==> src/rtl/imem_loader_if.sv <==
// imem_loader_if -- byte-stream input and instruction-memory write bus
// for the program loader.
//
// Signals
//   rx_valid  upstream byte valid
//   rx_data   upstream byte
//   rx_ready  loader can accept a byte this cycle
//   im_we     instruction-memory write strobe
//   im_addr   instruction-memory word address (N bits)
//   im_wdata  instruction word to write (M bits)
//
// Modports
//   master  the loader: consumes the byte stream, drives the memory bus
//   slave   the environment: produces bytes, observes the memory bus
interface imem_loader_if #(
    parameter int N = 5,
    parameter int M = 32
);
    logic         rx_valid;
    logic [7:0]   rx_data;
    logic         rx_ready;
    logic         im_we;
    logic [N-1:0] im_addr;
    logic [M-1:0] im_wdata;

    modport master (
        input  rx_valid, rx_data,
        output rx_ready, im_we, im_addr, im_wdata
    );

    modport slave (
        output rx_valid, rx_data,
        input  rx_ready, im_we, im_addr, im_wdata
    );
endinterface

==> src/rtl/imem_loader.sv <==
// imem_loader -- loads a program into instruction memory from a byte stream
// and holds the processor in reset until the load is verified.
//
// Stream: length byte L (1..2^N), then 4*L data bytes (big-endian words),
// then a checksum byte equal to the XOR of L and every data byte.
//
// Ports
//   CLK      system clock, rising edge
//   RST      synchronous active-high reset
//   bus      imem_loader_if.master: rx_valid/rx_data/rx_ready byte input,
//            im_we/im_addr/im_wdata memory write output
//   cpu_rst  processor reset, high until the load succeeds
//   done     program loaded and checksum verified
//   err      load failed (bad length or checksum); sticky until RST
module imem_loader #(
    parameter int N = 5,
    parameter int M = 32
) (
    input  logic          CLK,
    input  logic          RST,
    imem_loader_if.master bus,
    output logic          cpu_rst,
    output logic          done,
    output logic          err
);
    localparam logic [2:0] S_LEN  = 3'd0;
    localparam logic [2:0] S_DATA = 3'd1;
    localparam logic [2:0] S_WR   = 3'd2;
    localparam logic [2:0] S_CHK  = 3'd3;
    localparam logic [2:0] S_DONE = 3'd4;
    localparam logic [2:0] S_ERR  = 3'd5;

    // The count must hold L = 2^N, so it needs one bit more than the address.
    localparam int          CW  = N + 1;
    localparam int unsigned CAP = 32'd1 << N;

    logic [2:0]    state_reg,   state_next;
    logic [CW-1:0] count_reg,   count_next;
    logic [N-1:0]  addr_reg,    addr_next;
    logic [1:0]    idx_reg,     idx_next;
    logic [M-1:0]  word_reg,    word_next;
    logic [7:0]    xor_reg,     xor_next;
    // Separate output registers so im_addr/im_wdata hold their values after
    // the write while addr_reg advances and word_reg collects the next word.
    logic [N-1:0]  wr_addr_reg, wr_addr_next;
    logic [M-1:0]  wr_data_reg, wr_data_next;

    logic rx_ready_int;
    logic accept;

    assign rx_ready_int = (state_reg == S_LEN) || (state_reg == S_DATA) ||
                          (state_reg == S_CHK);
    assign accept       = bus.rx_valid && rx_ready_int;

    always_comb begin
        state_next   = state_reg;
        count_next   = count_reg;
        addr_next    = addr_reg;
        idx_next     = idx_reg;
        word_next    = word_reg;
        xor_next     = xor_reg;
        wr_addr_next = wr_addr_reg;
        wr_data_next = wr_data_reg;

        case (state_reg)
            S_LEN: begin
                if (accept) begin
                    if ((bus.rx_data == 8'd0) || (32'(bus.rx_data) > CAP)) begin
                        state_next = S_ERR;
                    end else begin
                        count_next = CW'(bus.rx_data);
                        addr_next  = '0;
                        xor_next   = bus.rx_data;
                        idx_next   = 2'd0;
                        state_next = S_DATA;
                    end
                end
            end
            S_DATA: begin
                if (accept) begin
                    word_next = {word_reg[M-9:0], bus.rx_data};
                    xor_next  = xor_reg ^ bus.rx_data;
                    idx_next  = idx_reg + 2'd1;
                    // Fourth byte: latch the finished word straight into the
                    // write registers so the strobe follows one cycle later.
                    if (idx_reg == 2'd3) begin
                        wr_addr_next = addr_reg;
                        wr_data_next = {word_reg[M-9:0], bus.rx_data};
                        state_next   = S_WR;
                    end
                end
            end
            S_WR: begin
                // Increment after the final write is harmless: the address
                // is never used again once the count runs out.
                addr_next  = addr_reg + 1'b1;
                count_next = count_reg - 1'b1;
                state_next = (count_reg == CW'(1)) ? S_CHK : S_DATA;
            end
            S_CHK: begin
                if (accept) begin
                    state_next = (bus.rx_data == xor_reg) ? S_DONE : S_ERR;
                end
            end
            S_DONE, S_ERR: begin
                state_next = state_reg;
            end
            default: begin
                state_next = S_ERR;
            end
        endcase
    end

    always_ff @(posedge CLK) begin
        if (RST) begin
            state_reg   <= S_LEN;
            count_reg   <= '0;
            addr_reg    <= '0;
            idx_reg     <= '0;
            word_reg    <= '0;
            xor_reg     <= '0;
            wr_addr_reg <= '0;
            wr_data_reg <= '0;
        end else begin
            state_reg   <= state_next;
            count_reg   <= count_next;
            addr_reg    <= addr_next;
            idx_reg     <= idx_next;
            word_reg    <= word_next;
            xor_reg     <= xor_next;
            wr_addr_reg <= wr_addr_next;
            wr_data_reg <= wr_data_next;
        end
    end

    assign bus.rx_ready = rx_ready_int;
    assign bus.im_we    = (state_reg == S_WR);
    assign bus.im_addr  = wr_addr_reg;
    assign bus.im_wdata = wr_data_reg;
    assign done         = (state_reg == S_DONE);
    assign err          = (state_reg == S_ERR);
    assign cpu_rst      = (state_reg != S_DONE);
endmodule

==> src/flat_wrapper.sv <==
// flat-port wrapper written by rule: the top's interface ports become plain ports
module imem_loader_flat 
#(
    parameter int N = 5,
    parameter int M = 32
)
  (CLK, RST, cpu_rst, done, err, bus_rx_valid, bus_rx_data, bus_rx_ready, bus_im_we, bus_im_addr, bus_im_wdata);
  imem_loader_if #(.N(N), .M(M)) bus_i ();
  input  logic CLK;
  input  logic RST;
  output logic cpu_rst;
  output logic done;
  output logic err;
  input wire logic [$bits(bus_i.rx_valid)-1:0] bus_rx_valid;
  input wire logic [$bits(bus_i.rx_data)-1:0] bus_rx_data;
  output wire logic [$bits(bus_i.rx_ready)-1:0] bus_rx_ready;
  output wire logic [$bits(bus_i.im_we)-1:0] bus_im_we;
  output wire logic [$bits(bus_i.im_addr)-1:0] bus_im_addr;
  output wire logic [$bits(bus_i.im_wdata)-1:0] bus_im_wdata;
  assign bus_i.rx_valid = bus_rx_valid;
  assign bus_i.rx_data = bus_rx_data;
  assign bus_rx_ready = bus_i.rx_ready;
  assign bus_im_we = bus_i.im_we;
  assign bus_im_addr = bus_i.im_addr;
  assign bus_im_wdata = bus_i.im_wdata;
  imem_loader #(.N(N), .M(M)) u_core (.CLK(CLK), .RST(RST), .bus(bus_i), .cpu_rst(cpu_rst), .done(done), .err(err));
endmodule
==> config.mk <==
export PLATFORM = ihp-sg13g2
export DESIGN_NAME = imem_loader_flat
export DESIGN_NICKNAME = d
export VERILOG_FILES = /design/src/rtl/imem_loader_if.sv /design/src/rtl/imem_loader.sv /design/src/flat_wrapper.sv
export SDC_FILE = /design/constraint.sdc
export NUM_CORES = 1
export LEC_CHECK = 0
export BUFFER_PORTS_ARGS = -buffer_cell sg13g2_buf_4
export CAP_MARGIN = 20
export CORE_MARGIN = 20
export CORE_UTILIZATION = 58
export DETAILED_ROUTE_END_ITERATION = 16
export MAX_ROUTING_LAYER = Metal4
export PLACE_DENSITY = 0.86
export SLEW_MARGIN = 20
export SYNTH_ARGS = -nofsm -noshare
export SYNTH_HDL_FRONTEND = slang
export SYNTH_SLANG_ARGS = --single-unit
export TNS_END_PERCENT = 10
==> constraint.sdc <==
create_clock -name CLK -period 1.7 [get_ports CLK]
set_input_delay 0.34 -clock CLK [delete_from_list [all_inputs] [get_ports CLK]]
set_output_delay 0.34 -clock CLK [all_outputs]
set_load 0.1 [all_outputs]
==> results.py, run 1 <==
metrics = {
    "global_route": {
        "grt_pass1_vias": 3701,
        "grt_pass1_wl_um": 22700,
        "grt.overflow.total": 0,
        "grt_use_total_pct": 11.1,
        "grt_max_degree": 17,
        "antenna_found_initial": 0,
    },
    "hold_path": {
        "whs_endpoint": "u_core.count_reg[0]",
        "whs_path_depth": 2,
        "min_from": "RST",
        "worstHoldPathType": "primary input to flip-flop",
    },
    "sta": {
        "drv_fanout": 1,
        "max_freq_ghz": 0.664,
        "period_minus_slack_ns": 1.51,
        "report.final.hold_viol_count": 0,
        "skew_ns": 0.00319,
        "setup_viol": 0,
        "min_period_over_period_pct": 88.6,
        "tightest_slew_ns": 0.367,
        "maxSlewHeadroom_pct": 85.4,
        "slew_viol_final": 0,
        "rsz0062_at_grt": "no",
        "tns_ns": 0,
    },
    "clock_tree": {
        "clk_pin_slew_ns": 0.03,
        "cts_tree": "done",
        "cts_buffers": 17,
        "clkSinkCount": 85,
        "clockBufferDepth": 2,
        "clock_latency_ns": 0.34,
        "htreeDepth": 4,
        "clock_tree.root_cell": "buf_4",
    },
    "detailed_routing": {
        "first_pass_iters": 4,
        "dr.first_iter.drc_count": 241,
        "viasPerCell": 5.52,
        "vias": 3683,
        "antenna_left": 0,
        "remaining_drc_errors": 0,
        "routed_wl_um": 14100,
        "post_drt_wl_per_cell_um": 21.1,
    },
    "final_layout": {
        "fillCellCount": 590,
        "largest_reg_flops": 32,
        "area_growth_pct": 20.9,
        "drive_above_1_share_pct": 13.8,
        "layout_commonest_cell": "nand2_1",
        "multi_input_comb_area_um2": 3230,
        "n_antenna_cell": 0,
        "seqCellArea_um2": 4160,
        "final_nets": 669,
        "final_cell_mix": "nand2_1, dfrbpq_1, tiehi",
    },
    "placed_design": {
        "dp_hpwl_um": 10900,
        "gp_congestion": 0.609,
        "port_buffers": 52,
    },
    "logic_synthesis": {
        "synth_compound_area_share_pct": 15.1,
        "yosys_register_bits": 85,
        "synth_simple_gate_area_share_pct": 21.0,
        "synth.area.mux_share_pct": 2.49,
        "syn_inst": 498,
        "synth_area_um2": 8020,
        "synth_comb_area_leader": "simple AND/OR/NAND/NOR gates",
        "yosysTopAreaCellShare_pct": 51.9,
        "ys_types": 33,
        "yosysSeqAreaShare_pct": 51.9,
        "avgSynthCellArea_um2": 16.1,
        "ys_warn_count": 1,
        "yosys.area.top_type": "dfrbpq_1",
        "synthXorXnorAreaFrac_pct": 1.63,
        "synth_area_leaders": "dfrbpq_1, nand2_1, a21oi_1",
    },
    "setup_path": {
        "r2r_end": "u_core.bus.im_wdata[7]",
        "crit_required_ns": 1.36,
        "critical_path.startpoint_type": "flip-flop",
        "crit_family": "buffers and inverters",
        "slowest_delay_ns": 0.23,
        "path_cells": "nor2b_2 -> nand2_2 -> inv_2 -> buf_4",
        "cp_max_fo": 8,
        "worst_setup_path_end_kind": "primary output",
        "slowest_stage": "dfrbpq_1",
        "cp.arrival_ns": 1.17,
        "crit_type": "flip-flop to primary output",
        "regToRegSetupSlack_ns": 0.31,
        "r2r-start": "u_core.state_reg[1]",
        "critPathBufInv": 2,
        "r2r_cells": 8,
    },
    "die": {
        "io_pins": 53,
        "fp-row-count": 30,
        "die_w_um": 158,
        "dieArea_um2": 24800,
        "tapCellCount": 0,
        "initial_core_util_pct": 60.4,
        "die_y_um": 158,
        "fp.coreArea_um2": 13300,
    },
    "power": {
        "report.power.total_w": 0.00467,
        "power_density_nw_per_um2": 482,
        "p_leak_nw": 282,
        "ir_drop_v": 0.00712,
    },
    "status": {
        "violations": "max-fanout violations",
        "outcome": "finished with violations",
    },
    "job": {
        "drv_cap": 0,
    },
}
==> report_power, final <==
| part | internal (W) | switching [W] | total [W] |
|---|---|---|---|
| logic | 0.000194 | 0.000374 | 0.000568 |
| clock network | 0.000730 | 0.000523 | 0.00125 |
| registers | 0.00281 | 0.0000461 | 0.00285 |
==> stage by stage <==
| step | instance area (µm²) | instances | hold slack [ns] | util, % | setup WS (ns) |
|---|---|---|---|---|---|
| after floorplan | 8630 | 582 | 0.273 | - | 0.0956 |
| after global placement | 9240 | 639 | 0.286 | 69.5 | 0.193 |
| after detailed placement | 9240 | 639 | 0.290 | 69.5 | 0.132 |
| after CTS | 9690 | 667 | 0.142 | 72.9 | 0.0824 |
| after global routing | 9690 | 667 | 0.135 | 73.0 | 0.0854 |
| final | 9690 | 667 | 0.158 | 73.0 | 0.195 |
==> worst reg2reg max path, delay by kind of cell, from the launching register on <==
| family | cells | stage delay [ns] |
|---|---|---|
| AND/OR/NAND/NOR | 4 | 0.58 |
| buffers and inverters | 3 | 0.42 |
| flip-flops | 1 | 0.17 |
| AO/OA/AOI/OAI | 1 | 0.09 |
==> worst max-delay path by stage <==
| stage | cells past startpoint | end | from |
|---|---|---|---|
| 2_1_floorplan | 3 | done | u_core.state_reg[2] |
| 3_3_place_gp | 7 | u_core.xor_reg[4] | bus_rx_data[1] |
| 3_5_place_dp | 7 | u_core.count_reg[4] | bus_rx_data[2] |
| 4_1_cts | 4 | bus_im_we | u_core.state_reg[0] |
| 5_1_grt | 4 | bus_im_we | u_core.state_reg[0] |
| 6_report | 4 | bus_im_we | u_core.state_reg[0] |
==> layer usage <==
| metal | GRT usage (%) | wire [µm] | up-vias |
|---|---|---|---|
| Metal1 | - | - | 1966 |
| Metal2 | 21.2 | 7700 | 1618 |
| Metal3 | 11.7 | 5870 | 99 |
| Metal4 | 0.261 | 504 | 0 |
| Metal5 | - | 0 | - |
==> repair_timing <==
item | in CTS | in global routing
setup buffers | 0 | 0
setup endpoints to repair | 0 | 1
hold buffers | 0 | 0
resized for setup | 0 | 1
==> logic make-up after synthesis <==
logic type / after synthesis
xor gates and xnor gates: 9
other: 1
muxes: 11
and+or+nand+nor: 207
AOI/OAI and AO/OA: 123
DFF: 85
buffers and inverters: 62
==> cells in the mapped netlist, drive strengths merged <==
cell	n
a21o	5
a21oi	84
a221oi	5
a22oi	1
and2	2
and3	2
buf	43
dfrbpq	85
inv	19
mux2	11
nand2	140
nand2b	6
nand3	6
nand3b	1
nand4	3
nor2	11
nor2b	8
nor3	7
nor4	8
o21ai	28
or2	4
or3	7
or4	2
tiehi	1
xnor2	1
xor2	8
==> area by class of cell <==
type | instances | share of cell area [%]
Clock buffer | 17 | 4.04
Clock inverter | 11 | 0.618
Inverter | 19 | 1.10
Multi-Input combinational cell | 350 | 33.3
Sequential cell | 85 | 43.0
Tie cell | 85 | 6.37
Timing Repair Buffer | 100 | 11.6
Note: power is estimated with default switching activity, not from simulation.
==> run 2: changes to the inputs <==
--- a/config.mk
+++ b/config.mk
@@ -12,6 +12,7 @@
 export DETAILED_ROUTE_END_ITERATION = 16
 export MAX_ROUTING_LAYER = Metal4
 export PLACE_DENSITY = 0.86
+export RECOVER_POWER = 100
 export SLEW_MARGIN = 20
 export SYNTH_ARGS = -nofsm -noshare
 export SYNTH_HDL_FRONTEND = slang
==> results.py, run 2 (synthesized netlist as in run 1, its figures left out) <==
metrics = {
    "die": {
        "fp.coreArea_um2": 13300,
        "dieArea_um2": 24800,
        "initial_core_util_pct": 60.4,
        "tapCellCount": 0,
        "fp-row-count": 30,
        "die_y_um": 158,
        "die_w_um": 158,
        "io_pins": 53,
    },
    "sta": {
        "drv_fanout": 1,
        "tightest_slew_ns": 0.445,
        "skew_ns": 0.00330,
        "max_freq_ghz": 0.647,
        "setup_viol": 0,
        "timing.final.ws_setup_ns": 0.155,
        "maxSlewHeadroom_pct": 82.3,
        "tns_ns": 0,
        "report.final.hold_viol_count": 0,
        "rsz0062_at_grt": "no",
        "period_minus_slack_ns": 1.54,
        "slew_viol_final": 0,
        "min_period_over_period_pct": 90.9,
        "hold_ws_ns": 0.158,
    },
    "power": {
        "p_sw_w": 0.000939,
        "clkPwrFrac_pct": 26.9,
        "power_density_nw_per_um2": 498,
        "p_seq_share_pct": 61.3,
        "comb_power_share_pct": 11.8,
        "p_int_w": 0.00372,
        "p_sw_share_pct": 20.2,
        "ir_drop_v": 0.00716,
        "p_leak_nw": 289,
    },
    "clock_tree": {
        "hold_buffers": 0,
        "clkSinkCount": 85,
        "clk_pin_slew_ns": 0.04,
        "clock_tree.root_cell": "buf_4",
        "clockBufferDepth": 2,
        "clock_latency_ns": 0.34,
        "cts_resized": 0,
        "cts_buffers": 17,
        "cts_tree": "done",
        "cts_setup_buffers": 0,
        "htreeDepth": 4,
    },
    "final_layout": {
        "n_antenna_cell": 0,
        "fillCellCount": 634,
        "final_nets": 669,
        "layout_commonest_cell": "nand2_1",
        "final_cell_mix": "nand2_1, dfrbpq_1, tiehi",
        "largest_reg_flops": 32,
        "area_growth_pct": 16.6,
        "drive_above_1_share_pct": 7.05,
    },
    "setup_path": {
        "cp.arrival_ns": 1.20,
        "crit_required_ns": 1.36,
        "regToRegSetupSlack_ns": 0.19,
        "worst_setup_path_end_kind": "primary output",
        "r2r_end": "u_core.bus.im_wdata[7]",
        "crit_type": "flip-flop to primary output",
        "cp_max_fo": 8,
        "r2r-start": "u_core.state_reg[1]",
        "r2r_cells": 8,
        "critical_path.startpoint_type": "flip-flop",
    },
    "detailed_routing": {
        "antenna_left": 0,
        "remaining_drc_errors": 0,
        "routed_wl_um": 14000,
        "post_drt_wl_per_cell_um": 21.1,
        "vias": 3678,
        "dr.first_iter.drc_count": 247,
        "first_pass_iters": 4,
        "viasPerCell": 5.51,
    },
    "global_route": {
        "grt_max_degree": 17,
        "antenna_found_initial": 0,
        "grt.overflow.total": 0,
        "grt_use_total_pct": 11.1,
        "grt_pass1_wl_um": 22700,
        "grt_pass1_vias": 3701,
    },
    "placed_design": {
        "dp_hpwl_um": 10900,
        "port_buffers": 52,
        "gp_congestion": 0.609,
        "post-place-ws_ns": 0.132,
    },
    "hold_path": {
        "whs_endpoint": "u_core.count_reg[0]",
        "min_from": "RST",
        "worstHoldPathType": "primary input to flip-flop",
        "whs_path_depth": 2,
    },
    "status": {
        "violations": "max-fanout violations",
        "outcome": "finished with violations",
    },
    "job": {
        "drv_cap": 0,
    },
}
run 2: final cells by class:
type | instances | area, µm² | share of cell area (%)
Inverter | 19 | 107 | 1.14
Clock inverter | 11 | 59.9 | 0.640
Clock buffer | 17 | 392 | 4.19
Sequential cell | 85 | 4160 | 44.5
Multi-Input combinational cell | 350 | 3200 | 34.2
Timing Repair Buffer | 100 | 811 | 8.67
Tie cell | 85 | 617 | 6.60
run 2: power groups by stage:
stage	clock network (W)	registers (W)	logic, W
after floorplan	0	0.00286	0.000459
after global placement	0	0.00288	0.000542
after CTS	0.00128	0.00285	0.000560
after global routing	0.00135	0.00286	0.000602
after detailed placement	0	0.00288	0.000557
final	0.00125	0.00285	0.000549
run 2: how the worst max path moves through the flow:
stage / startpoint / endpoint / slack [ns]
finish: u_core.state_reg[0] / bus_im_we / 0.16
global route: u_core.state_reg[0] / bus_im_we / 0.05
CTS: u_core.state_reg[0] / bus_im_we / 0.08
detailed placement: bus_rx_data[2] / u_core.count_reg[4] / 0.13
global placement: bus_rx_data[1] / u_core.xor_reg[4] / 0.19
floorplan: u_core.state_reg[2] / done / 0.1
run 2: layer usage:
metal / GRT usage, % / wire, µm
Metal5: - / 0
Metal4: 0.261 / 498
Metal3: 11.7 / 5810
Metal2: 21.2 / 7740
run 2: critical path, stage by stage (launching register included):
cell and delay, ns:
dfrbpq_1 0.23, nor2b_2 0.12, nand2_2 0.15, inv_2 0.11, buf_2 0.24
run 2: metrics by stage:
| step | utilization, % | cell area, µm² | power (W) | cells |
|---|---|---|---|---|
| finish | 70.4 | 9350 | 0.00466 | 667 |
| detailed placement | 69.5 | 9240 | 0.00344 | 639 |
| floorplan | - | 8630 | 0.00332 | 582 |
| CTS | 72.9 | 9690 | 0.00469 | 667 |
| global route | 70.4 | 9350 | 0.00481 | 667 |
| global placement | 69.5 | 9240 | 0.00342 | 639 |
==> run 3: changes to the inputs <==
--- a/config.mk
+++ b/config.mk
@@ -5,13 +5,13 @@
 export SDC_FILE = /design/constraint.sdc
 export NUM_CORES = 1
 export LEC_CHECK = 0
-export BUFFER_PORTS_ARGS = -buffer_cell sg13g2_buf_4
 export CAP_MARGIN = 20
 export CORE_MARGIN = 20
 export CORE_UTILIZATION = 58
 export DETAILED_ROUTE_END_ITERATION = 16
+export DONT_BUFFER_PORTS = 1
 export MAX_ROUTING_LAYER = Metal4
-export PLACE_DENSITY = 0.86
+export PLACE_DENSITY = 0.82
 export RECOVER_POWER = 100
 export SLEW_MARGIN = 20
 export SYNTH_ARGS = -nofsm -noshare
==> results.py, run 3 (synthesized netlist as in run 1, its figures left out) <==
metrics = {
    "status": {
        "outcome": "finished with violations",
        "violations": "max-fanout violations",
    },
    "sta": {
        "skew_ns": 0.00449,
        "report.final.hold_viol_count": 0,
        "tns_ns": 0,
        "setup_viol": 0,
        "min_period_over_period_pct": 92.7,
        "rsz0062_at_grt": "no",
        "tightest_slew_ns": 0.477,
        "slew_viol_final": 0,
        "drv_fanout": 1,
        "period_minus_slack_ns": 1.58,
        "maxSlewHeadroom_pct": 81.0,
        "max_freq_ghz": 0.634,
    },
    "setup_path": {
        "crit_required_ns": 1.36,
        "slowest_delay_ns": 0.42,
        "cp_num_cells": 2,
        "cp-endpoint": "err",
        "path_cells": "nor2b_1 -> and2_1",
        "r2r_cells": 7,
        "regToRegSetupSlack_ns": 0.16,
        "critical_path.startpoint_type": "flip-flop",
        "critPathBufInv": 0,
        "critPathLaunch": "u_core.state_reg[0]",
        "crit_type": "flip-flop to primary output",
        "worst_setup_path_end_kind": "primary output",
        "cp_max_fo": 7,
        "r2r-start": "u_core.state_reg[0]",
        "r2r_end": "u_core.bus.im_wdata[29]",
        "crit_family": "simple AND/OR/NAND/NOR gates",
        "slowest_stage": "and2_1",
        "cp.arrival_ns": 1.24,
    },
    "power": {
        "power_density_nw_per_um2": 520,
        "report.power.total_w": 0.00461,
        "p_leak_nw": 316,
        "p_sw_share_pct": 19.8,
        "ir_drop_v": 0.00856,
        "p_sw_w": 0.000912,
        "p_int_w": 0.00370,
        "clkPwrFrac_pct": 27.2,
        "comb_power_share_pct": 10.8,
        "p_seq_share_pct": 61.9,
    },
    "die": {
        "dieArea_um2": 24800,
        "die_y_um": 158,
        "io_pins": 53,
        "fp.coreArea_um2": 13300,
        "fp-row-count": 30,
        "tapCellCount": 0,
        "die_w_um": 158,
        "initial_core_util_pct": 60.4,
    },
    "placed_design": {
        "dp_hpwl_um": 10100,
        "dp.cells": 572,
        "gp_congestion": 0.613,
        "port_buffers": 0,
    },
    "hold_path": {
        "whs_path_depth": 1,
        "worstHoldPathType": "primary input to flip-flop",
        "min_from": "RST",
    },
    "final_layout": {
        "area_growth_pct": 10.5,
        "final_cell_mix": "nand2_1, dfrbpq_1, tiehi",
        "final_nets": 602,
        "drive_above_1_share_pct": 5.83,
        "largest_reg_flops": 32,
        "layout_commonest_cell": "nand2_1",
        "fin_cells": 600,
        "n_antenna_cell": 0,
    },
    "global_route": {
        "grt_pass1_vias": 3542,
        "grt_use_total_pct": 10.8,
        "use_metal4_pct": 0,
        "grt_max_degree": 93,
        "grt_pass1_wl_um": 22100,
        "grt.overflow.total": 0,
        "gr-max-usage-layer": "Metal2",
        "antenna_found_initial": 0,
        "grt.metal2_usage_pct": 20.8,
        "metal3_usage_pct": 11.4,
    },
    "clock_tree": {
        "htreeDepth": 4,
        "clock_latency_ns": 0.33,
        "cts_tree": "done",
        "clk_pin_slew_ns": 0.04,
        "hold_buffers": 0,
        "clock_tree.root_cell": "buf_4",
        "clkSinkCount": 85,
        "cts_buffers": 17,
        "clockBufferDepth": 2,
    },
    "job": {
        "drv_cap": 0,
    },
    "detailed_routing": {
        "first_pass_iters": 4,
        "viasPerCell": 5.89,
        "dr.first_iter.drc_count": 292,
        "routed_wl_um": 13800,
        "post_drt_wl_per_cell_um": 23.0,
        "vias": 3536,
        "remaining_drc_errors": 0,
        "antenna_left": 0,
    },
}
## run 3: changes by cell type in the layout (fill, tap and decap cells not counted), sizes merged
| cell | previous run | this run |
|---|---|---|
| buf | 117 | 50 |
## run 3: worst min path at each step
| stage | endpoint | slack (ns) |
|---|---|---|
| floorplan | u_core.bus.im_addr[3] | 0.27 |
| global route | u_core.bus.im_wdata[1] | 0.07 |
| global placement | u_core.bus.im_wdata[25] | 0.28 |
| CTS | u_core.bus.im_wdata[1] | 0.09 |
| detailed placement | u_core.bus.im_wdata[25] | 0.28 |
| finish | u_core.bus.im_wdata[1] | 0.07 |
## run 3: cell type report
cell class                 count  area (µm²)
tie                           85         617
clock inverter                11        59.9
multi-input combinational    350        3200
inverter                      19         107
timing repair buffer          33         316
fill                         653        4420
sequential                    85        4160
clock buffer                  17         392
## run 3: through the flow
step | cell area [µm²] | utilization (%) | hold WS, ns | worst slack (ns)
floorplan | 8630 | - | 0.273 | 0.0956
finish | 8860 | 66.7 | 0.0651 | 0.124
CTS | 8910 | 67.1 | 0.0871 | 0.0802
global placement | 8460 | 63.7 | 0.282 | 0.240
global route | 8860 | 66.7 | 0.0668 | 0.0153
detailed placement | 8460 | 63.7 | 0.279 | 0.187
## run 3: layer usage
layer / wire length, µm / part of all wire (%) / vias up
Metal2: 7450 / 54 / 1596
Metal4: 604 / 4.4 / 0
Metal1: - / - / 1838
Metal3: 5720 / 42 / 102
Metal5: 0 / 0 / -
## run 3: repair_timing
action,CTS,global route
setup buffers,0,0
resized for setup,0,1
setup endpoints to repair,0,1
## run 3: power by group through the flow
stage	logic, W	registers, W	clock network, W
6_report	0.000500	0.00285	0.00126
5_1_grt	0.000548	0.00286	0.00136
4_1_cts	0.000504	0.00285	0.00128
3_5_place_dp	0.000501	0.00288	0
3_3_place_gp	0.000483	0.00288	0
2_1_floorplan	0.000459	0.00286	0
## run 3: worst reg2reg max path: stages, from the launching register on
cell and delay (ns):
dfrbpq_1 0.25, nor2b_1 0.23, and2_1 0.21, nand3_1 0.19, buf_1 0.19, buf_1 0.17, nand2_1 0.08, a21oi_1 0.09
